This run uses the ASAP7 PDK with modified .lib files. The gates' delay, capacitance and power values were changed, so the results differ from those of the original ASAP7. The other PDK files (.lef, .gds, wire RC) are unchanged.

<file path="config.mk">
export PLATFORM = asap7
export DESIGN_NAME = pss_uart_dma_engine
export DESIGN_NICKNAME = d
export VERILOG_FILES = /design/src/rtl/pss_uart_dma_engine.sv
export SDC_FILE = /design/constraint.sdc
export NUM_CORES = 1
export LEC_CHECK = 0
export ABC_AREA = 1
export ABC_CLOCK_PERIOD_IN_PS = 1160
export BUFFER_PORTS_ARGS = -buffer_cell BUFx2_ASAP7_75t_R
export CAP_MARGIN = 20
export CORE_MARGIN = 3
export CORE_UTILIZATION = 58
export CORNER = WC
export DETAILED_ROUTE_END_ITERATION = 12
export MAX_ROUTING_LAYER = M5
export PLACE_DENSITY = 0.81
export SLEW_MARGIN = 25
export SYNTH_ARGS = -nofsm -noshare
export SYNTH_HDL_FRONTEND = slang
export SYNTH_SLANG_ARGS = --single-unit
export WC_NLDM_LIB_FILES = /design/modified/asap7sc7p5t_AO_RVT_SS_nldm_211120.lib /design/modified/asap7sc7p5t_INVBUF_RVT_SS_nldm_220122.lib /design/modified/asap7sc7p5t_OA_RVT_SS_nldm_211120.lib /design/modified/asap7sc7p5t_SIMPLE_RVT_SS_nldm_211120.lib /design/modified/asap7sc7p5t_SEQ_RVT_SS_nldm_220123.lib
</file>
<file path="constraint.sdc">
# times in ps, capacitances in fF
create_clock -name ckPeri -period 1160 [get_ports ckPeri]
set_input_delay 348 -clock ckPeri [delete_from_list [all_inputs] [get_ports ckPeri]]
set_output_delay 348 -clock ckPeri [all_outputs]
set_load 1 [all_outputs]
</file>
<file path="src/rtl/pss_uart_dma_engine.sv">
// Shared UART easyDMA engine: NUM_CH RX/TX channels arbitrated round-robin onto one byte-wide RAM port.
// RX: grant -> RXWR (RAM write).  TX: grant -> TXRD (RAM read) -> TXWAIT (push to UART).
module pss_uart_dma_engine #(
    parameter int NUM_CH = 4,
    parameter int DATA_W = 8,
    parameter int ADDR_W = 16,
    parameter int CNT_W  = 12
) (
    input  logic                           ckPeri,
    input  logic                           arst,
    input  logic [NUM_CH-1:0]              taskStartRx,
    input  logic [NUM_CH-1:0]              taskStartTx,
    input  logic [NUM_CH-1:0][ADDR_W-1:0]  rxBase,
    input  logic [NUM_CH-1:0][ADDR_W-1:0]  txBase,
    input  logic [NUM_CH-1:0][CNT_W-1:0]   rxMaxCnt,
    input  logic [NUM_CH-1:0][CNT_W-1:0]   txMaxCnt,
    input  logic [NUM_CH-1:0]              rxDataReady,
    input  logic [NUM_CH-1:0][DATA_W-1:0]  rxData,
    output logic [NUM_CH-1:0]              dmaRxReP,
    input  logic [NUM_CH-1:0]              txDataReady,
    output logic [NUM_CH-1:0]              dmaTxWeP,
    output logic [DATA_W-1:0]              txData,
    output logic                           ramSel,
    output logic                           ramWrite,
    output logic [ADDR_W-1:0]              ramAddr,
    output logic [DATA_W-1:0]              ramWData,
    input  logic [DATA_W-1:0]              ramRData,
    output logic [NUM_CH-1:0]              eventEndRx,
    output logic [NUM_CH-1:0]              eventTxCompleted,
    output logic [NUM_CH-1:0][CNT_W-1:0]   rxAmount,
    output logic [NUM_CH-1:0][CNT_W-1:0]   txAmount
);
    localparam int NREQ = 2 * NUM_CH;
    localparam int IW   = $clog2(NREQ);

    typedef enum logic [1:0] {IDLE, RXWR, TXRD, TXWAIT} state_t;
    state_t r_state, w_stateNxt;

    logic [IW-1:0]                  r_rrPtr, r_grant, w_pick, w_ptrNxt;
    logic                           w_found;
    logic [NREQ-1:0]                w_req;
    logic [NUM_CH-1:0]              w_gRx, w_gTx;
    logic [NUM_CH-1:0]              r_rxAct, r_txAct;
    logic [NUM_CH-1:0][ADDR_W-1:0]  r_rxPtr, r_txPtr;
    logic [NUM_CH-1:0][CNT_W-1:0]   r_rxRem, r_txRem, r_rxAmt, r_txAmt;
    logic [NUM_CH-1:0]              r_rxRe, r_txWe, r_evRx, r_evTx;
    logic                           r_ramSel, r_ramWrite;
    logic [ADDR_W-1:0]              r_ramAddr;
    logic [DATA_W-1:0]              r_ramWData;
    // A TX start landing on the in-flight read is parked here until the push completes.
    logic                           r_pendVld;
    logic [ADDR_W-1:0]              r_pendBase;
    logic [CNT_W-1:0]               r_pendCnt;

    // Channels being (re)started this cycle are masked so a grant never uses a stale pointer.
    always_comb begin
        w_req = '0;
        w_gRx = '0;
        w_gTx = '0;
        for (int c = 0; c < NUM_CH; c++) begin
            w_req[2*c]   = r_rxAct[c] & rxDataReady[c] & ~taskStartRx[c];
            w_req[2*c+1] = r_txAct[c] & txDataReady[c] & ~taskStartTx[c];
            w_gRx[c]     = (r_grant == IW'(2*c));
            w_gTx[c]     = (r_grant == IW'(2*c+1));
        end
    end

    // Lowest requester at/after the pointer, else lowest overall (cyclic wrap).
    always_comb begin
        w_found = |w_req;
        w_pick  = '0;
        for (int k = NREQ - 1; k >= 0; k--)
            if (w_req[k]) w_pick = IW'(k);
        for (int k = NREQ - 1; k >= 0; k--)
            if (w_req[k] && (IW'(k) >= r_rrPtr)) w_pick = IW'(k);
        w_ptrNxt = (w_pick == IW'(NREQ - 1)) ? '0 : w_pick + 1'b1;
    end

    always_comb begin
        w_stateNxt = IDLE;
        case (r_state)
            IDLE:    if (w_found) w_stateNxt = w_pick[0] ? TXRD : RXWR;
            TXRD:    w_stateNxt = TXWAIT;
            default: w_stateNxt = IDLE;
        endcase
    end

    always_ff @(posedge ckPeri) begin
        if (arst) r_state <= IDLE;
        else      r_state <= w_stateNxt;
    end

    always_ff @(posedge ckPeri) begin
        if (arst) begin
            r_rrPtr    <= '0;
            r_grant    <= '0;
            r_rxAct    <= '0;
            r_txAct    <= '0;
            r_rxPtr    <= '0;
            r_txPtr    <= '0;
            r_rxRem    <= '0;
            r_txRem    <= '0;
            r_rxAmt    <= '0;
            r_txAmt    <= '0;
            r_rxRe     <= '0;
            r_txWe     <= '0;
            r_evRx     <= '0;
            r_evTx     <= '0;
            r_ramSel   <= 1'b0;
            r_ramWrite <= 1'b0;
            r_ramAddr  <= '0;
            r_ramWData <= '0;
            r_pendVld  <= 1'b0;
            r_pendBase <= '0;
            r_pendCnt  <= '0;
        end else begin
            r_rxRe     <= '0;
            r_txWe     <= '0;
            r_evRx     <= '0;
            r_evTx     <= '0;
            r_ramSel   <= 1'b0;
            r_ramWrite <= 1'b0;
            r_ramAddr  <= '0;
            r_ramWData <= '0;

            // Bus outputs for the next state are registered at grant time.
            if (r_state == IDLE && w_found) begin
                r_grant    <= w_pick;
                r_rrPtr    <= w_ptrNxt;
                r_ramSel   <= 1'b1;
                r_ramWrite <= ~w_pick[0];
                for (int c = 0; c < NUM_CH; c++) begin
                    if (w_pick == IW'(2*c)) begin
                        r_rxRe[c]  <= 1'b1;
                        r_ramAddr  <= r_rxPtr[c];
                        r_ramWData <= rxData[c];
                    end
                    if (w_pick == IW'(2*c+1)) r_ramAddr <= r_txPtr[c];
                end
            end

            if (r_state == TXWAIT) r_pendVld <= 1'b0;
            for (int c = 0; c < NUM_CH; c++) begin
                if (r_state == TXRD && w_gTx[c]) begin
                    r_txWe[c] <= 1'b1;
                    if (taskStartTx[c]) begin
                        r_pendVld  <= 1'b1;
                        r_pendBase <= txBase[c];
                        r_pendCnt  <= txMaxCnt[c];
                    end
                end
            end

            for (int c = 0; c < NUM_CH; c++) begin
                // A start during RXWR replaces the pointer update; the write already went to the old address.
                if (taskStartRx[c]) begin
                    r_rxPtr[c] <= rxBase[c];
                    r_rxRem[c] <= rxMaxCnt[c];
                    r_rxAmt[c] <= '0;
                    r_rxAct[c] <= (rxMaxCnt[c] != '0);
                    r_evRx[c]  <= (rxMaxCnt[c] == '0);
                end else if (r_state == RXWR && w_gRx[c]) begin
                    r_rxPtr[c] <= r_rxPtr[c] + 1'b1;
                    r_rxAmt[c] <= r_rxAmt[c] + 1'b1;
                    if (r_rxRem[c] != '0) r_rxRem[c] <= r_rxRem[c] - 1'b1;
                    if (r_rxRem[c] <= CNT_W'(1)) begin
                        r_rxAct[c] <= 1'b0;
                        r_evRx[c]  <= 1'b1;
                    end
                end

                if (taskStartTx[c] && !(r_state == TXRD && w_gTx[c])) begin
                    r_txPtr[c] <= txBase[c];
                    r_txRem[c] <= txMaxCnt[c];
                    r_txAmt[c] <= '0;
                    r_txAct[c] <= (txMaxCnt[c] != '0);
                    r_evTx[c]  <= (txMaxCnt[c] == '0);
                end else if (r_state == TXWAIT && w_gTx[c] && r_pendVld) begin
                    r_txPtr[c] <= r_pendBase;
                    r_txRem[c] <= r_pendCnt;
                    r_txAmt[c] <= '0;
                    r_txAct[c] <= (r_pendCnt != '0);
                    r_evTx[c]  <= (r_pendCnt == '0);
                end else if (r_state == TXWAIT && w_gTx[c]) begin
                    r_txPtr[c] <= r_txPtr[c] + 1'b1;
                    r_txAmt[c] <= r_txAmt[c] + 1'b1;
                    if (r_txRem[c] != '0) r_txRem[c] <= r_txRem[c] - 1'b1;
                    if (r_txRem[c] <= CNT_W'(1)) begin
                        r_txAct[c] <= 1'b0;
                        r_evTx[c]  <= 1'b1;
                    end
                end
            end
        end
    end

    assign dmaRxReP         = r_rxRe;
    assign dmaTxWeP         = r_txWe;
    assign txData           = (|r_txWe) ? ramRData : '0;
    assign ramSel           = r_ramSel;
    assign ramWrite         = r_ramWrite;
    assign ramAddr          = r_ramAddr;
    assign ramWData         = r_ramWData;
    assign eventEndRx       = r_evRx;
    assign eventTxCompleted = r_evTx;
    assign rxAmount         = r_rxAmt;
    assign txAmount         = r_txAmt;
endmodule
</file>
<file path="asap7_excerpts/config.mk">
# Some lines of asap7/config.mk
# The design's config.mk overrides what is set with ?=.
export DONT_USE_CELLS          = *x1p*_ASAP7* *xp*_ASAP7*
export DONT_USE_CELLS          += SDF* ICG*
export PLACE_DENSITY ?= 0.60
export MIN_ROUTING_LAYER       ?= M2
export MIN_CLK_ROUTING_LAYER   ?= M4
export MAX_ROUTING_LAYER       ?= M7
</file>
<file path="asap7_excerpts/tech.lef">
# Some lines of asap7/lef/asap7_tech_1x_201209.lef
LAYER M1
  TYPE ROUTING ;
  DIRECTION VERTICAL ;
  PITCH 0.036 ;
  WIDTH 0.018 ;
END M1
LAYER M2
  TYPE ROUTING ;
  DIRECTION HORIZONTAL ;
  WIDTH 0.018 ;
  PITCH 0.045 0.036 ;
END M2
LAYER M3
  TYPE ROUTING ;
  DIRECTION VERTICAL ;
  PITCH 0.036 ;
  WIDTH 0.018 ;
END M3
LAYER M4
  TYPE ROUTING ;
  DIRECTION HORIZONTAL ;
  PITCH 0.048 ;
  WIDTH 0.024 ;
END M4
LAYER M5
  TYPE ROUTING ;
  DIRECTION VERTICAL ;
  PITCH 0.048 ;
  WIDTH 0.024 ;
END M5
LAYER M6
  TYPE ROUTING ;
  DIRECTION HORIZONTAL ;
  PITCH 0.064 ;
  WIDTH 0.032 ;
END M6
LAYER M7
  TYPE ROUTING ;
  DIRECTION VERTICAL ;
  PITCH 0.064 ;
  WIDTH 0.032 ;
  TYPE ROUTING ;
  DIRECTION VERTICAL ;
END M7
# Some lines of asap7/lef/asap7sc7p5t_28_R_1x_220121a.lef
SITE asap7sc7p5t
  CLASS CORE ;
  SIZE 0.054 BY 0.270 ;
END asap7sc7p5t
</file>
<file path="asap7_excerpts/setRC.tcl">
# Some lines of asap7/setRC.tcl
# kohm/um and fF/um, for estimates until the routed wires are extracted.
set_layer_rc -layer M2 -resistance 4.62311E-02 -capacitance 1.84542E-01
set_layer_rc -layer M3 -resistance 3.63251E-02 -capacitance 1.53955E-01
set_layer_rc -layer M4 -resistance 2.03083E-02 -capacitance 1.89434E-01
set_layer_rc -layer M5 -resistance 1.93005E-02 -capacitance 1.71593E-01
set_layer_rc -layer M6 -resistance 1.18619E-02 -capacitance 1.76146E-01
set_layer_rc -layer M7 -resistance 1.25311E-02 -capacitance 1.47030E-01
set_wire_rc -signal -resistance 3.23151E-02 -capacitance 1.73323E-01
set_wire_rc -clock -resistance 5.13971E-02 -capacitance 1.44549E-01
</file>
<file path="asap7_excerpts/modified/cells.lib">
/* modified .lib: these are not the original PDK's values */
/* An excerpt, not the whole library; the values are the modified ones that the flow read. Cells:
   for some kinds of gate, the type with the most instances after synthesis (run 1). It also covers
   part of the worst setup path after synthesis (run 1). Delay tables are given for some arcs of
   that path, cut to the rows and columns near its slews and loads. The other tables are samples,
   cut to their first index points. Units and nominal conditions, the same in each file, are given
   once. Other cells, attributes and tables are omitted. */
/* /design/modified/asap7sc7p5t_AO_RVT_SS_nldm_211120.lib (modified) */
library (asap7sc7p5t_AO_RVT_SS_nldm_211120) {
  delay_model : table_lookup;
  capacitive_load_unit (1,ff);
  leakage_power_unit : "1pW";
  time_unit : "1ps";
  voltage_unit : "1V";
  input_threshold_pct_fall : 50;
  input_threshold_pct_rise : 50;
  nom_voltage : 0.63;
  output_threshold_pct_fall : 50;
  output_threshold_pct_rise : 50;
  slew_lower_threshold_pct_fall : 10;
  slew_lower_threshold_pct_rise : 10;
  slew_upper_threshold_pct_fall : 90;
  slew_upper_threshold_pct_rise : 90;
  lu_table_template (delay_template_7x7_x1) {
    variable_1 : input_net_transition;
    variable_2 : total_output_net_capacitance;
  }
  cell (AO21x1_ASAP7_75t_R) {
    area : 0.08748;
    leakage_power () {
      value : 654.184;
    }
    pin (Y) {
      direction : output;
      function : "(A1 * A2) + (B)";
    }
    pin (A1) {
      direction : input;
      capacitance : 0.535086;
      rise_capacitance : 0.535086;
      fall_capacitance : 0.527342;
    }
    pin (A2) {
      direction : input;
      capacitance : 0.549382;
      rise_capacitance : 0.549135;
      fall_capacitance : 0.549382;
    }
    pin (B) {
      direction : input;
      capacitance : 0.550307;
      rise_capacitance : 0.546355;
      fall_capacitance : 0.550307;
    }
  }
  cell (AOI21x1_ASAP7_75t_R) {
    area : 0.11664;
    pin (Y) {
      direction : output;
      function : "(!A1 * !B) + (!A2 * !B)";
      timing () {
        related_pin : "A2";
        timing_sense : negative_unate;
        timing_type : combinational;
        cell_rise (delay_template_7x7_x1) {
          index_1 ("20, 40");
          index_2 ("2.88, 5.76");
          values ( \
            "45.4269, 70.8219", \
            "52.4289, 77.8354" \
          );
        }
      }
    }
    pin (A1) {
      direction : input;
      capacitance : 1.07063;
      rise_capacitance : 1.06164;
      fall_capacitance : 1.07063;
    }
    pin (A2) {
      direction : input;
      capacitance : 0.920766;
      rise_capacitance : 0.920766;
      fall_capacitance : 0.918427;
    }
    pin (B) {
      direction : input;
      capacitance : 1.109;
      rise_capacitance : 1.109;
      fall_capacitance : 1.10681;
    }
  }
}
/* /design/modified/asap7sc7p5t_INVBUF_RVT_SS_nldm_220122.lib (modified) */
library (asap7sc7p5t_INVBUF_RVT_SS_nldm_211120) {
  lu_table_template (delay_template_7x7_x1) {
    variable_1 : input_net_transition;
    variable_2 : total_output_net_capacitance;
  }
  cell (BUFx2_ASAP7_75t_R) {
    area : 0.0729;
    leakage_power () {
      value : 1244.69;
    }
    pin (Y) {
      direction : output;
      function : "A";
    }
    pin (A) {
      direction : input;
      capacitance : 0.59767;
      rise_capacitance : 0.59767;
      fall_capacitance : 0.597522;
    }
  }
  cell (BUFx6f_ASAP7_75t_R) {
    area : 0.1458;
    pin (Y) {
      direction : output;
      function : "A";
      timing () {
        related_pin : "A";
        timing_sense : positive_unate;
        timing_type : combinational;
        cell_fall (delay_template_7x7_x1) {
          index_1 ("40, 80, 160");
          index_2 ("5.76, 11.52");
          values ( \
            "48.8703, 55.8903", \
            "61.8554, 69.2943", \
            "79.0427, 86.9988" \
          );
        }
      }
    }
    pin (A) {
      direction : input;
      capacitance : 1.3207;
      rise_capacitance : 1.3207;
      fall_capacitance : 1.31926;
    }
  }
  cell (INVx1_ASAP7_75t_R) {
    area : 0.04374;
    leakage_power () {
      value : 403.08;
    }
    pin (Y) {
      direction : output;
      function : "!A";
      timing () {
        related_pin : "A";
        timing_sense : negative_unate;
        timing_type : combinational;
        cell_fall (delay_template_7x7_x1) {
          index_1 ("5, 10, 20, 40, 80");
          index_2 ("0.72, 1.44, 2.88");
          values ( \
            "9.80193, 14.084, 22.5181", \
            "12.1466, 16.3047, 24.8188", \
            "16.1188, 20.8885, 29.353", \
            "21.7351, 28.4755, 38.6283", \
            "29.3118, 39.0284, 53.2736" \
          );
        }
      }
    }
    pin (A) {
      direction : input;
      capacitance : 0.486163;
      rise_capacitance : 0.486163;
      fall_capacitance : 0.485614;
    }
  }
}
/* /design/modified/asap7sc7p5t_OA_RVT_SS_nldm_211120.lib (modified) */
library (asap7sc7p5t_OA_RVT_SS_nldm_211120) {
  lu_table_template (delay_template_7x7_x1) {
    variable_1 : input_net_transition;
    variable_2 : total_output_net_capacitance;
  }
  power_lut_template (power_template_7x7_x1) {
    variable_1 : input_transition_time;
    variable_2 : total_output_net_capacitance;
  }
  cell (OA21x2_ASAP7_75t_R) {
    area : 0.10206;
    leakage_power () {
      value : 1771.93;
    }
    pin (Y) {
      direction : output;
      function : "(A1 * B) + (A2 * B)";
      internal_power () {
        related_pin : "B";
        when : "(!A1 * A2)";
        rise_power (power_template_7x7_x1) {
          index_1 ("5, 10, 20");
          index_2 ("1.44, 2.88, 5.76");
          values ( \
            "0.115629, 0.120709, 0.125441", \
            "0.114012, 0.118912, 0.123726", \
            "0.111279, 0.115717, 0.120524" \
          );
        }
      }
    }
    pin (A1) {
      direction : input;
      capacitance : 0.564306;
      rise_capacitance : 0.559164;
      fall_capacitance : 0.564306;
    }
    pin (A2) {
      direction : input;
      capacitance : 0.597216;
      rise_capacitance : 0.597216;
      fall_capacitance : 0.59636;
    }
    pin (B) {
      direction : input;
      capacitance : 0.584769;
      rise_capacitance : 0.584769;
      fall_capacitance : 0.578102;
    }
  }
  cell (OAI21x1_ASAP7_75t_R) {
    area : 0.11664;
    pin (Y) {
      direction : output;
      function : "(!A1 * !A2) + (!B)";
      timing () {
        related_pin : "A1";
        timing_sense : negative_unate;
        timing_type : combinational;
        cell_fall (delay_template_7x7_x1) {
          index_1 ("40, 80");
          index_2 ("0.72, 1.44, 2.88");
          values ( \
            "19.9124, 24.5192, 32.6477", \
            "25.5485, 31.5349, 41.4868" \
          );
        }
      }
    }
    pin (A1) {
      direction : input;
      capacitance : 1.13106;
      rise_capacitance : 1.13106;
      fall_capacitance : 1.12033;
    }
    pin (A2) {
      direction : input;
      capacitance : 0.961804;
      rise_capacitance : 0.961804;
      fall_capacitance : 0.959749;
    }
    pin (B) {
      direction : input;
      capacitance : 1.28432;
      rise_capacitance : 1.2833;
      fall_capacitance : 1.28432;
    }
  }
}
/* /design/modified/asap7sc7p5t_SIMPLE_RVT_SS_nldm_211120.lib (modified) */
library (asap7sc7p5t_SIMPLE_RVT_SS_nldm_211120) {
  lu_table_template (delay_template_7x7_x1) {
    variable_1 : input_net_transition;
    variable_2 : total_output_net_capacitance;
  }
  power_lut_template (power_template_7x7_x1) {
    variable_1 : input_transition_time;
    variable_2 : total_output_net_capacitance;
  }
  cell (AND3x1_ASAP7_75t_R) {
    area : 0.08748;
    leakage_power () {
      value : 844.368;
    }
    pin (Y) {
      direction : output;
      function : "(A * B * C)";
      timing () {
        related_pin : "A";
        timing_sense : positive_unate;
        timing_type : combinational;
        cell_rise (delay_template_7x7_x1) {
          index_1 ("5, 10, 20");
          index_2 ("0.72, 1.44");
          values ( \
            "42.0719, 49.7254", \
            "43.66, 51.2684", \
            "47.3002, 54.931" \
          );
        }
      }
    }
    pin (A) {
      direction : input;
      capacitance : 0.471854;
      rise_capacitance : 0.47046;
      fall_capacitance : 0.471854;
    }
    pin (B) {
      direction : input;
      capacitance : 0.439574;
      rise_capacitance : 0.439574;
      fall_capacitance : 0.431706;
    }
    pin (C) {
      direction : input;
      capacitance : 0.438895;
      rise_capacitance : 0.438895;
      fall_capacitance : 0.429506;
    }
  }
  cell (NAND2x1_ASAP7_75t_R) {
    area : 0.08748;
    leakage_power () {
      value : 489.552;
    }
    pin (Y) {
      direction : output;
      function : "(!A) + (!B)";
      timing () {
        related_pin : "B";
        timing_sense : negative_unate;
        timing_type : combinational;
        cell_rise (delay_template_7x7_x1) {
          index_1 ("20, 40, 80");
          index_2 ("0.72, 1.44");
          values ( \
            "26.322, 33.4796", \
            "34.6582, 44.0816", \
            "46.1596, 58.9683" \
          );
        }
      }
    }
    pin (A) {
      direction : input;
      capacitance : 0.989642;
      rise_capacitance : 0.989642;
      fall_capacitance : 0.954889;
    }
    pin (B) {
      direction : input;
      capacitance : 0.989155;
      rise_capacitance : 0.989057;
      fall_capacitance : 0.989155;
    }
  }
  cell (NOR2x1_ASAP7_75t_R) {
    area : 0.08748;
    leakage_power () {
      value : 513.961;
    }
    pin (Y) {
      direction : output;
      function : "(!A * !B)";
      internal_power () {
        related_pin : "B";
        rise_power (power_template_7x7_x1) {
          index_1 ("5, 10, 20");
          index_2 ("0.72, 1.44, 2.88");
          values ( \
            "0.238154, 0.24162, 0.243523", \
            "0.231768, 0.235926, 0.239404", \
            "0.226617, 0.23, 0.235192" \
          );
        }
      }
    }
    pin (A) {
      direction : input;
      capacitance : 0.752164;
      rise_capacitance : 0.730474;
      fall_capacitance : 0.752164;
    }
    pin (B) {
      direction : input;
      capacitance : 0.764523;
      rise_capacitance : 0.764523;
      fall_capacitance : 0.763145;
    }
  }
  cell (NOR3x1_ASAP7_75t_R) {
    area : 0.16038;
    pin (Y) {
      direction : output;
      function : "(!A * !B * !C)";
      timing () {
        related_pin : "C";
        timing_sense : negative_unate;
        timing_type : combinational;
        cell_fall (delay_template_7x7_x1) {
          index_1 ("40, 80");
          index_2 ("0.72, 1.44");
          values ( \
            "34.575, 39.4329", \
            "48.0355, 54.7114" \
          );
        }
      }
    }
    pin (A) {
      direction : input;
      capacitance : 0.98932;
      rise_capacitance : 0.98932;
      fall_capacitance : 0.98556;
    }
    pin (B) {
      direction : input;
      capacitance : 0.959;
      rise_capacitance : 0.930248;
      fall_capacitance : 0.959;
    }
    pin (C) {
      direction : input;
      capacitance : 0.922904;
      rise_capacitance : 0.88852;
      fall_capacitance : 0.922904;
    }
  }
  cell (OR3x1_ASAP7_75t_R) {
    area : 0.08748;
    leakage_power () {
      value : 709.027;
    }
    pin (Y) {
      direction : output;
      function : "(A) + (B) + (C)";
      timing () {
        related_pin : "A";
        timing_sense : positive_unate;
        timing_type : combinational;
        cell_fall (delay_template_7x7_x1) {
          index_1 ("10, 20, 40");
          index_2 ("1.44, 2.88, 5.76");
          values ( \
            "57.7085, 68.9103, 88.1169", \
            "60.4521, 71.6373, 90.8715", \
            "67.2838, 78.4755, 97.7054" \
          );
        }
      }
    }
    pin (A) {
      direction : input;
      capacitance : 0.653523;
      rise_capacitance : 0.653523;
      fall_capacitance : 0.652642;
    }
    pin (B) {
      direction : input;
      capacitance : 0.607975;
      rise_capacitance : 0.600128;
      fall_capacitance : 0.607975;
    }
    pin (C) {
      direction : input;
      capacitance : 0.608595;
      rise_capacitance : 0.597963;
      fall_capacitance : 0.608595;
    }
  }
  cell (XOR2x2_ASAP7_75t_R) {
    area : 0.16038;
    leakage_power () {
      value : 1514.1;
    }
    pin (Y) {
      direction : output;
      function : "(A * !B) + (!A * B)";
      timing () {
        related_pin : "A";
        timing_sense : positive_unate;
        timing_type : combinational;
        when : "!B";
        cell_rise (delay_template_7x7_x1) {
          index_1 ("5, 10, 20");
          index_2 ("1.44, 2.88");
          values ( \
            "36.6082, 43.3746", \
            "38.2224, 44.9743", \
            "41.0031, 47.7548" \
          );
        }
      }
    }
    pin (A) {
      direction : input;
      capacitance : 0.754057;
      rise_capacitance : 0.697321;
      fall_capacitance : 0.754057;
    }
    pin (B) {
      direction : input;
      capacitance : 0.802029;
      rise_capacitance : 0.802029;
      fall_capacitance : 0.794905;
    }
  }
}
/* /design/modified/asap7sc7p5t_SEQ_RVT_SS_nldm_220123.lib (modified) */
library (asap7sc7p5t_SEQ_RVT_SS_nldm_220123) {
  lu_table_template (delay_template_7x7) {
    variable_1 : input_net_transition;
    variable_2 : total_output_net_capacitance;
  }
  power_lut_template (passive_power_template_7x1) {
    variable_1 : input_transition_time;
  }
  cell (DFFHQNx1_ASAP7_75t_R) {
    area : 0.2916;
    leakage_power () {
      value : 1227.81;
    }
    pin (QN) {
      direction : output;
      function : "IQN";
      timing () {
        related_pin : "CLK";
        timing_sense : non_unate;
        timing_type : rising_edge;
        cell_rise (delay_template_7x7) {
          index_1 ("5, 10");
          index_2 ("0.72, 1.44");
          values ( \
            "110.23, 122.456", \
            "113.121, 125.338" \
          );
        }
      }
    }
    pin (CLK) {
      direction : input;
      capacitance : 0.535966;
      rise_capacitance : 0.53588;
      fall_capacitance : 0.535966;
      internal_power () {
        when : "(!D * !QN)";
        fall_power (passive_power_template_7x1) {
          index_1 ("5, 10");
          values ( \
            "0.537049, 0.534547" \
          );
        }
      }
    }
    pin (D) {
      direction : input;
      capacitance : 0.629671;
      rise_capacitance : 0.629671;
      fall_capacitance : 0.622388;
    }
    ff (IQN,IQNN) {
      clocked_on : "CLK";
      next_state : "!D";
    }
  }
}
</file>
# results with the modified .lib
; The excerpt's cells in the synthesized netlist (run 1)
[synth_cell_usage]
columns = cell_type, count, area_um2
row1 = INVx1, 580, 25.369
row2 = DFFHQNx1, 407, 118.681
row3 = NOR2x1, 327, 28.606
row4 = AO21x1, 260, 22.745
row5 = OA21x2, 249, 25.413
row6 = AND3x1, 180, 15.746
row7 = AOI21x1, 167, 19.479
row8 = NAND2x1, 149, 13.035
row9 = BUFx2, 133, 9.696
row10 = OAI21x1, 113, 13.180
row11 = NOR3x1, 103, 16.519
row12 = OR3x1, 73, 6.386
row13 = XOR2x2, 50, 8.019
row14 = BUFx6f, 3, 0.437
row15 = types not in the excerpt (27), 551, 66.179
row16 = total, 3345, 389.490

; Cell delays on the worst setup path before layout (run 1)
; Ideal clock, no wire load.
[synth_path_start]
path_kind = input to register
input_arrival_ps = 348.0
[synth_arcs]
columns = cell_type, arc, edge_in_out, input_transition_ps, load_cap_fF, cell_delay_ps
row1 = INVx1, A -> Y, rise -> fall, 0.0, 0.65, 7.0
row2 = OR3x1, A -> Y, fall -> fall, 10.2, 1.68, 59.6
row3 = AO21x1, B -> Y, fall -> fall, 36.2, 3.27, 74.0
row4 = NAND2x1, B -> Y, fall -> rise, 55.6, 1.13, 45.3
row5 = OAI21x1, A1 -> Y, rise -> fall, 60.7, 0.92, 24.3
row6 = AOI21x1, A2 -> Y, fall -> rise, 29.4, 4.76, 65.3
row7 = OAI21x1, B -> Y, rise -> fall, 108.6, 9.01, 91.4
row8 = BUFx6f, A -> Y, fall -> fall, 116.9, 9.86, 75.2
row9 = NOR3x1, A -> Y, fall -> rise, 34.8, 0.49, 22.3
row10 = INVx1, A -> Y, rise -> fall, 40.4, 1.28, 27.1
row11 = OAI21x1, B -> Y, fall -> rise, 27.9, 0.89, 17.3
row12 = NOR3x1, C -> Y, rise -> fall, 47.9, 1.07, 39.8
row13 = AOI21x1, A1 -> Y, fall -> rise, 39.0, 0.63, 28.6
[synth_path_end]
arrival_time_ps = 925.3
required_ps = 1110.2
setup_slack_ps = 185.0

# results with the modified .lib
==> flow_summary.toml, run 1 <==
[synth]
synth_top_area_share_pct = 30.5
yosysTopAreaCell = "DFFHQNx1"
ys_seq_elements = 407
synth_area_leaders = "DFFHQNx1 30%, NOR2x1 7.3%, OA21x2 6.5%, INVx1 6.5%, AO21x1 5.8%"
ys_seq_area_share_pct = 30.5
syn-cell-area_um2 = 389
synth.most_common_cell = "INVx1"
synthFlopType = "DFFHQNx1"
synth.avg_cell_area_um2 = 0.116
syn_nets = 3627
synth_cell_types = 41
synth_common_cells = "580 x INVx1, 407 x DFFHQNx1, 327 x NOR2x1, 260 x AO21x1, 249 x OA21x2"
syn_inst = 3345
synth-warning-count = 1
async_flop_share_pct = 0

[worst_setup_path]
path_max_fanout = 11
required_ps = 1299
critical_path.startpoint = "r_grant[2]$_SDFFE_PP0P_"
endpoint = "r_txRem[21]$_SDFFE_PP0P_"
arrival_ps = 1220
rrSetupSlack_ps = 79
worstReg2RegStart = "r_grant[2]$_SDFFE_PP0P_"
critPathLaunchType = "flop"
reg2reg_depth = 11
crit_type = "reg -> reg"
endpoint_kind = "flop"
r2r_end = "r_txRem[21]$_SDFFE_PP0P_"

[cells_and_area]
drive_gt1_share_pct = 29.1
antenna_cells = 0
layout.nets = 4005
fin_area_um2 = 432
syn2layout_area_growth_pct = 11.0
num-fill-cells = 3796

[route]
dr_wl_m4_mm = 1.71
num_vias = 31800
routedWlPerCell_um = 2.83
m3_length_mm = 5.01
drcViolationCount = 0
routed_wl_mm = 11.3
ant_nets = 0
drt_first_pass_iters = 5
avgViaCountPerCell = 8.00
drt_iter0_drc = 803
m2_length_mm = 3.92

[min_path]
hold_class = "reg -> reg"

[floorplanning]
io_pins = 428
die_w_um = 31.9
die_h_um = 31.9
initial_core_util_pct = 58.7
placement_rows = 95
die_area_um2 = 1020
design.core.area_um2 = 663

[global_routing]
grt_usage_pct = 16.3
grt_pass1_vias = 27600
gr-total-overflow = 0
grt_pass1_wl_mm = 16.2
grt_start_max_net_pins = 83

[clock_tree]
postCtsSetupBuffers = 0
cts_tree = "built"
path_clk_slew_ps = 34
htreeDepth = 1
clockRootBuffer = "BUFx8"
ctsResizeCount = 0
clk_latency_ps = 191
clock_path_buffers = 3
hold_buffers = 0
clock-sinks = 407
cts_buffers = 24

[sta]
fin_crit_sh_pct = 93.2
rsz0062_at_grt = "no"
setup_viol = 0
slew_headroom_pct = 26.7
final.setup_skew_ps = 23.6
finalMaxSlewViolations = 0
timing.setup.tns_ps = 0
timing.fmax_mhz = 925
tightestPinTransition_ps = 234
fin_crit_ps = 1081
hold_viol = 0

[power]
power.internal_uw = 646
pwr-share-seq_pct = 48.0
p_comb_share_pct = 23.5
power.leakage_uw = 2.77
power_uw = 915
p_clk_share_pct = 28.5
max-vdd-ir-drop_uv = 1420
powerDensity_nw_per_um2 = 2120
p_sw_share_pct = 29.1
p_sw_uw = 266

[placement]
io_buffers = 427
place_congestion = 0.693
dpl_cell_area_um2 = 422
dp_hpwl_mm = 9.04

[flow_run]
drv_cap = 0

[outcome]
outcome = "finished, final reports clean"
## power groups by stage
| stage | registers [uW] | clock network [uW] | logic [uW] |
|---|---|---|---|
| 2_1_floorplan | 448 | 0 | 173 |
| 4_1_cts | 439 | 262 | 211 |
| 5_1_grt | 439 | 271 | 223 |
| 3_5_place_dp | 453 | 0 | 211 |
| 3_3_place_gp | 453 | 0 | 209 |
| 6_report | 439 | 261 | 215 |
## logic make-up (layout without fill, tap and decap cells)
group                  after synthesis  in the layout  synth area share (%)
AO/OA/AOI/OAI                     1071           1071                  30.8
XOR/XNOR                            58             58                  2.39
buffers and inverters              753           1147                  9.79
flip-flops                         407            407                  30.5
AND/OR/NAND/NOR                   1056           1056                  26.6
## worst max-delay path: stages, from the launching register on
cell	delay [ps]
DFFHQNx1	154
INVx1	57
OR3x1	79
NOR2x1	87
INVx2	60
NOR2x1	120
NOR2x1	136
INVx2	63
OAI21x1	61
INVx1	124
OAI21x1	51
AOI21x1	35
## worst min path at each step
stage	startpoint	to	slack, ps	cells past startpoint
6_report	rxAmount[4]$_SDFFE_PP0P_	rxAmount[4]$_SDFFE_PP0P_	141	1
5_1_grt	txAmount[1]$_SDFFE_PP0P_	txAmount[1]$_SDFFE_PP0P_	144	1
4_1_cts	rxAmount[28]$_SDFFE_PP0P_	rxAmount[28]$_SDFFE_PP0P_	140	1
3_5_place_dp	txAmount[37]$_SDFFE_PP0P_	txAmount[37]$_SDFFE_PP0P_	136	1
3_3_place_gp	rxAmount[4]$_SDFFE_PP0P_	rxAmount[4]$_SDFFE_PP0P_	136	1
2_1_floorplan	txAmount[37]$_SDFFE_PP0P_	txAmount[37]$_SDFFE_PP0P_	135	1
## stage by stage
stage               setup slack, ps  hold WS, ps  cells  utilization [%]
finish                         78.8          141   3977             65.2
global route                   59.0          144   3977             65.2
CTS                             115          140   3970             65.0
detailed placement             13.3          136   3928             63.6
global placement               23.0          136   3924             63.6
floorplan                       185          135   3345                -
## final cells by class
cell class	count	area (um2)	share of cell area [%]
clock buffer	27	7.81	1.81
clock inverter	15	1.17	0.270
inverter	605	26.9	6.23
multi-input combinational	2185	233	53.8
sequential	407	119	27.5
tap	238	6.94	1.61
timing repair buffer	500	38.1	8.81
## placed cells by master (no fill, tap or decap), types with 37 or more instances in the layout
cell type	n
NOR3x1	103
OR3x1	73
XOR2x2	50
AOI21x1	167
NOR2x1	327
BUFx2	470
AND3x1	180
AO221x1	37
INVx1	582
OAI21x1	113
OA211x2	71
AND2x2	109
DFFHQNx1	406
NAND2x1	149
OA21x2	249
AO21x1	259
AOI22x1	65
## layer usage
metal	part of all wire, %	track usage, %	vias up
M4	15	5.04	329
M2	35	28.6	16900
M3	44	23.9	2504
M6	0	-	0
M7	0	-	-
M5	5.6	3.94	0
M1	-	-	12100
## sequential cells by signal, summed over array words and instances (netlist names), 8 cells and up
register	flops
r_pendBase	16
r_pendCnt	12
r_rxPtr	64
r_rxRem	48
r_txPtr	64
r_txRem	48
ramAddr	16
ramWData	8
rxAmount	48
txAmount	48
Power figures use the tool's default switching activity.
==> inputs of run 2 (changes only) <==
--- a/config.mk
+++ b/config.mk
@@ -10,11 +10,12 @@
 export BUFFER_PORTS_ARGS = -buffer_cell BUFx2_ASAP7_75t_R
 export CAP_MARGIN = 20
 export CORE_MARGIN = 3
-export CORE_UTILIZATION = 58
+export CORE_UTILIZATION = 45
 export CORNER = WC
+export CTS_BUF_LIST = BUFx4_ASAP7_75t_R
 export DETAILED_ROUTE_END_ITERATION = 12
 export MAX_ROUTING_LAYER = M5
-export PLACE_DENSITY = 0.81
+export PLACE_DENSITY = 0.66
 export SLEW_MARGIN = 25
 export SYNTH_ARGS = -nofsm -noshare
 export SYNTH_HDL_FRONTEND = slang
# results with the modified .lib
==> run 2 against run 1 <==
Sequential power hardly changed. Register-to-register slack improved by 80 ps. Clock power is essentially flat. Combinational power about the same. Flip-flop and latch count stayed put. First-iteration DRC count down 21%. Global-route usage fell by 2.0 points. Non-clock buffer count grew 9. Via count about the same.
==> flow_summary.toml, run 2 (synthesis results as in run 1) <==
[outcome]
outcome = "finished, final reports clean"

[cells_and_area]
finalNonFillerCells = 4109
syn2layout_area_growth_pct = 12.1
reg.largest.list = "r_rxPtr (64), r_txPtr (64)"
antenna_cells = 0
final_common_cell = "INVx1"
layout_common_cells = "603 x INVx1, 476 x BUFx2, 406 x DFFHQNx1, 327 x NOR2x1, 259 x AO21x1"
drive_gt1_share_pct = 30.4
layout.nets = 4066

[worst_setup_path]
rrSetupSlack_ps = 158
endpoint_kind = "flop"
r2r_end = "txAmount[16]$_SDFFE_PP0P_"
worstReg2RegStart = "r_state[1]$_SDFF_PP0_"
reg2reg_depth = 12
critPathLaunchType = "flop"
crit_type = "reg -> reg"
arrival_ps = 1177
required_ps = 1336
path_max_fanout = 11

[clock_tree]
clockRootBuffer = "BUFx4"
clock-sinks = 407
cts_tree = "built"
path_clk_slew_ps = 39
cts_buffers = 76
clock_path_buffers = 3
ctsResizeCount = 0
postCtsSetupBuffers = 0
clk_latency_ps = 216
hold_buffers = 0
htreeDepth = 3

[floorplanning]
placement_rows = 108
die_w_um = 35.4
design.core.area_um2 = 857
io_pins = 428
die_area_um2 = 1250
initial_core_util_pct = 45.5
die_h_um = 35.4

[power]
p_comb_share_pct = 23.7
max-vdd-ir-drop_uv = 729
power_uw = 914
powerDensity_nw_per_um2 = 2090
p_sw_uw = 279
power.leakage_uw = 2.78
power.internal_uw = 632
p_clk_share_pct = 28.3
pwr-share-seq_pct = 48.0
p_sw_share_pct = 30.5

[placement]
placed_cells = 3963
io_buffers = 427
dp_hpwl_mm = 9.62
post-place-ws_ps = 13.8
place_congestion = 0.668

[sta]
fin_crit_sh_pct = 86.3
slew_headroom_pct = 25.8
rsz0062_at_grt = "no"
final.setup_skew_ps = 20.2
finalMaxSlewViolations = 0
timing.final.ws_setup_ps = 158
hold_viol = 0
fin_crit_ps = 1002
timing.setup.tns_ps = 0
timing.fmax_mhz = 998
tightestPinTransition_ps = 237
setup_viol = 0

[min_path]
holdPathStages = 1
hold_end = "rxAmount[28]$_SDFFE_PP0P_"
hold_class = "reg -> reg"
hold_start = "rxAmount[28]$_SDFFE_PP0P_"

[global_routing]
gr-total-overflow = 0
grt_pass1_wl_mm = 17.3
grt_start_max_net_pins = 112
grt_usage_pct = 14.4
grt_pass1_vias = 28200

[route]
m2_length_mm = 4.59
ant_nets = 0
routedWlPerCell_um = 2.95
drt_first_pass_iters = 8
drcViolationCount = 0
avgViaCountPerCell = 7.74
drt_iter0_drc = 636
routed_wl_mm = 12.1
num_vias = 31800
dr_wl_m4_mm = 1.49
m3_length_mm = 5.36

[flow_run]
drv_cap = 0
[run 2: changes by cell type in the layout (fill, tap and decap cells not counted), sizes merged]
cell / previous run / this run
INV: 620 / 659
BUF: 527 / 587
[run 2: per-stage QoR]
stage | cell area, um2 | hold slack [ps] | util [%]
after global placement | 423 | 137 | 49.3
final | 437 | 140 | 51.0
after global routing | 437 | 143 | 51.0
after floorplan | 389 | 135 | -
after detailed placement | 423 | 137 | 49.4
after CTS | 434 | 140 | 50.7
[run 2: worst max path at each step]
stage               cells after the start                   from  slack, ps                        end
floorplan                              13         rxDataReady[3]        185     ramAddr[10]$_SDFF_PP0_
global placement                       16         taskStartTx[0]         26      ramAddr[2]$_SDFF_PP0_
detailed placement                     16         taskStartTx[0]         14     ramAddr[15]$_SDFF_PP0_
CTS                                    12  r_state[1]$_SDFF_PP0_        167  txAmount[16]$_SDFFE_PP0P_
global route                           12  r_state[1]$_SDFF_PP0_        118  txAmount[16]$_SDFFE_PP0P_
finish                                 12  r_state[1]$_SDFF_PP0_        158  txAmount[16]$_SDFFE_PP0P_
[run 2: final cells by class]
class | instances | area (um2)
fill | 4834 | 420
clock buffer | 78 | 7.96
multi-input combinational | 2185 | 233
inverter | 605 | 27.0
clock inverter | 54 | 3.06
timing repair buffer | 509 | 39.4
tap | 271 | 7.90
sequential | 407 | 119
[run 2: routing by layer]
metal	vias up	track usage (%)	part of all wire (%)
M1	12200	-	-
M7	-	-	0
M4	400	4.54	12
M2	17100	25.0	38
M5	0	3.90	5.6
M3	2041	20.7	44
M6	0	-	0
[run 2: worst max-delay path, stage by stage, from the launching register on]
cell      delay (ps)
DFFHQNx1         186
NOR2x1            59
INVx1             62
NOR2x1            56
INVx2             48
NOR2x1           106
NOR2x1           105
INVx2             55
NOR2x1            73
INVx1             73
AO21x1            65
AO21x1            48
INVx1             19
[run 2: power groups by stage]
stage	combinational [uW]	clock (uW)	sequential [uW]
finish	216	259	438
CTS	213	261	438
global route	226	275	439
floorplan	173	0	448
detailed placement	212	0	453
global placement	211	0	454
==> inputs of run 3 (changes only) <==
--- a/config.mk
+++ b/config.mk
@@ -14,8 +14,10 @@
 export CORNER = WC
 export CTS_BUF_LIST = BUFx4_ASAP7_75t_R
 export DETAILED_ROUTE_END_ITERATION = 12
+export GPL_ROUTABILITY_DRIVEN = 1
 export MAX_ROUTING_LAYER = M5
 export PLACE_DENSITY = 0.66
+export RECOVER_POWER = 100
 export SLEW_MARGIN = 25
 export SYNTH_ARGS = -nofsm -noshare
 export SYNTH_HDL_FRONTEND = slang
# results with the modified .lib
==> run 3 against run 2 <==
The flow now finishes with violations (slew limit). Largest cell class unchanged. Sequential power about the same. Clock skew up 0.12 ps. Final cell count unchanged. Critical endpoint is now r_txRem[1]$_SDFFE_PP0P_. Fmax down 5.7%. Highest routed layer unchanged. Combinational power about the same. Clock-buffer cell count unchanged.
==> flow_summary.toml, run 3 (synthesis results as in run 1) <==
[sta]
timing.setup.tns_ps = 0
finalMaxSlewViolations = 46
hold_viol = 0
fin_crit_sh_pct = 91.6
slew_headroom_pct = -11.4
rsz0062_at_grt = "no"
final.setup_skew_ps = 20.4
tightestPinTransition_ps = 356
setup_viol = 0
fin_crit_ps = 1062
timing.fmax_mhz = 942

[worst_setup_path]
crit_family = "simple AND/OR/NAND/NOR gates"
required_ps = 1332
critPathLaunchType = "flop"
path_buf_inv = 3
endpoint_kind = "flop"
cp_slowest_cell = "DFFHQNx1"
arrival_ps = 1234
crit_path_cell_trace = "INVx1, NOR2x1, NAND2x1, AND2x4, NOR2x1, INVx1, OA21x2, INVx1, NAND2x1, OA211x2"
critical-path-max-stage-delay_ps = 156
cpMostUsedCell = "INVx1"
path_max_fanout = 18
crit_type = "reg -> reg"

[placement]
dp_hpwl_mm = 9.62
place_congestion = 0.668
io_buffers = 427
placed_cells = 3963

[route]
routed_wl_mm = 12.1
drt_iter0_drc = 608
avgViaCountPerCell = 7.73
num_vias = 31800
ant_nets = 0
drcViolationCount = 0
routedWlPerCell_um = 2.95
drt_first_pass_iters = 6

[cells_and_area]
layout.nets = 4066
reg.largest.list = "r_rxPtr (64), r_txPtr (64)"
drive_gt1_share_pct = 29.5
antenna_cells = 0
layout_common_cells = "622 x INVx1, 489 x BUFx2, 406 x DFFHQNx1, 330 x NOR2x1, 259 x AO21x1"
syn2layout_area_growth_pct = 11.7
final_common_cell = "INVx1"
finalNonFillerCells = 4109

[clock_tree]
htreeDepth = 3
path_clk_slew_ps = 36
cts_buffers = 76
clock-sinks = 407
clk_latency_ps = 216
clock_path_buffers = 3
hold_buffers = 0
clockRootBuffer = "BUFx4"
postCtsSetupBuffers = 0
ctsResizeCount = 0
cts_tree = "built"

[floorplanning]
design.core.area_um2 = 857
placement_rows = 108
io_pins = 428
die_area_um2 = 1250
die_w_um = 35.4
initial_core_util_pct = 45.5
die_h_um = 35.4

[power]
power_uw = 912
powerDensity_nw_per_um2 = 2100
power.leakage_uw = 2.75
max-vdd-ir-drop_uv = 728

[global_routing]
grt_start_max_net_pins = 112
gr-total-overflow = 0
grt_pass1_vias = 28200
grt_usage_pct = 14.4
grt_pass1_wl_mm = 17.3

[min_path]
hold_class = "reg -> reg"

[flow_run]
drv_cap = 0

[outcome]
outcome = "complete, but fails checks"
violations = "slew limit"
-- run 3: cell count changes in the layout (fill, tap and decap cells not counted), moves of 4 or more --
cell / previous run / this run
AND3x1: 180 / 186
AND3x2: 5 / 1
BUFx2: 476 / 489
BUFx3: 15 / 6
INVx1: 603 / 622
INVx2: 41 / 23
NAND2x1: 149 / 155
NAND2x2: 6 / 0
-- run 3: path summary, 6_finish.rpt --
check / startpoint / endpoint / slack [ps] / depth (start not counted)
setup / recovery: r_state[0]$_SDFF_PP0_ / r_txRem[1]$_SDFFE_PP0P_ / 98 / 10
hold / removal: txAmount[25]$_SDFFE_PP0P_ / txAmount[25]$_SDFFE_PP0P_ / 137 / 1
setup reg to reg: r_state[0]$_SDFF_PP0_ / r_txRem[1]$_SDFFE_PP0P_ / 98 / 10
hold reg to reg: txAmount[25]$_SDFFE_PP0P_ / txAmount[25]$_SDFFE_PP0P_ / 137 / 1
-- run 3: per-layer routing --
layer	part of all wire, %	vias to the layer above	global-route usage (%)	wire length (um)
M1	-	12200	-	-
M2	38	17100	25.0	4600
M3	44	2023	20.7	5360
M4	12	408	4.54	1500
M5	5.6	0	3.90	679
M6	0	0	-	0
M7	0	-	-	0
-- run 3: stage by stage --
| step | area [um2] | utilization (%) | worst slack (ps) | hold WS (ps) |
|---|---|---|---|---|
| floorplan | 389 | - | 185 | 135 |
| CTS | 434 | 50.7 | 167 | 140 |
| finish | 435 | 50.8 | 98.0 | 137 |
| global route | 435 | 50.8 | 65.9 | 143 |
| detailed placement | 423 | 49.4 | 13.8 | 137 |
| global placement | 423 | 49.3 | 25.6 | 137 |
-- run 3: power breakdown --
group          leakage, uW  total (uW)  internal (uW)  switching (uW)
Combinational         2.22         215            102             111
Clock                0.106         259            113             146
Sequential           0.424         438            417            21.2
Total                 2.75         912            632             278
-- run 3: final cells by class --
type	instances	area (um2)
clock buffer	78	7.96
clock inverter	54	3.06
fill	4851	422
inverter	605	26.7
multi-input combinational	2185	232
sequential	407	119
tap	271	7.90
timing repair buffer	509	38.9
-- run 3: worst reg2reg max path, delay by kind of cell (launching register included) --
family,cells,stage delay (ps)
AOI/OAI and AO/OA,2,136
buffers and inverters,3,246
DFF,1,156
and+or+nand+nor,5,486
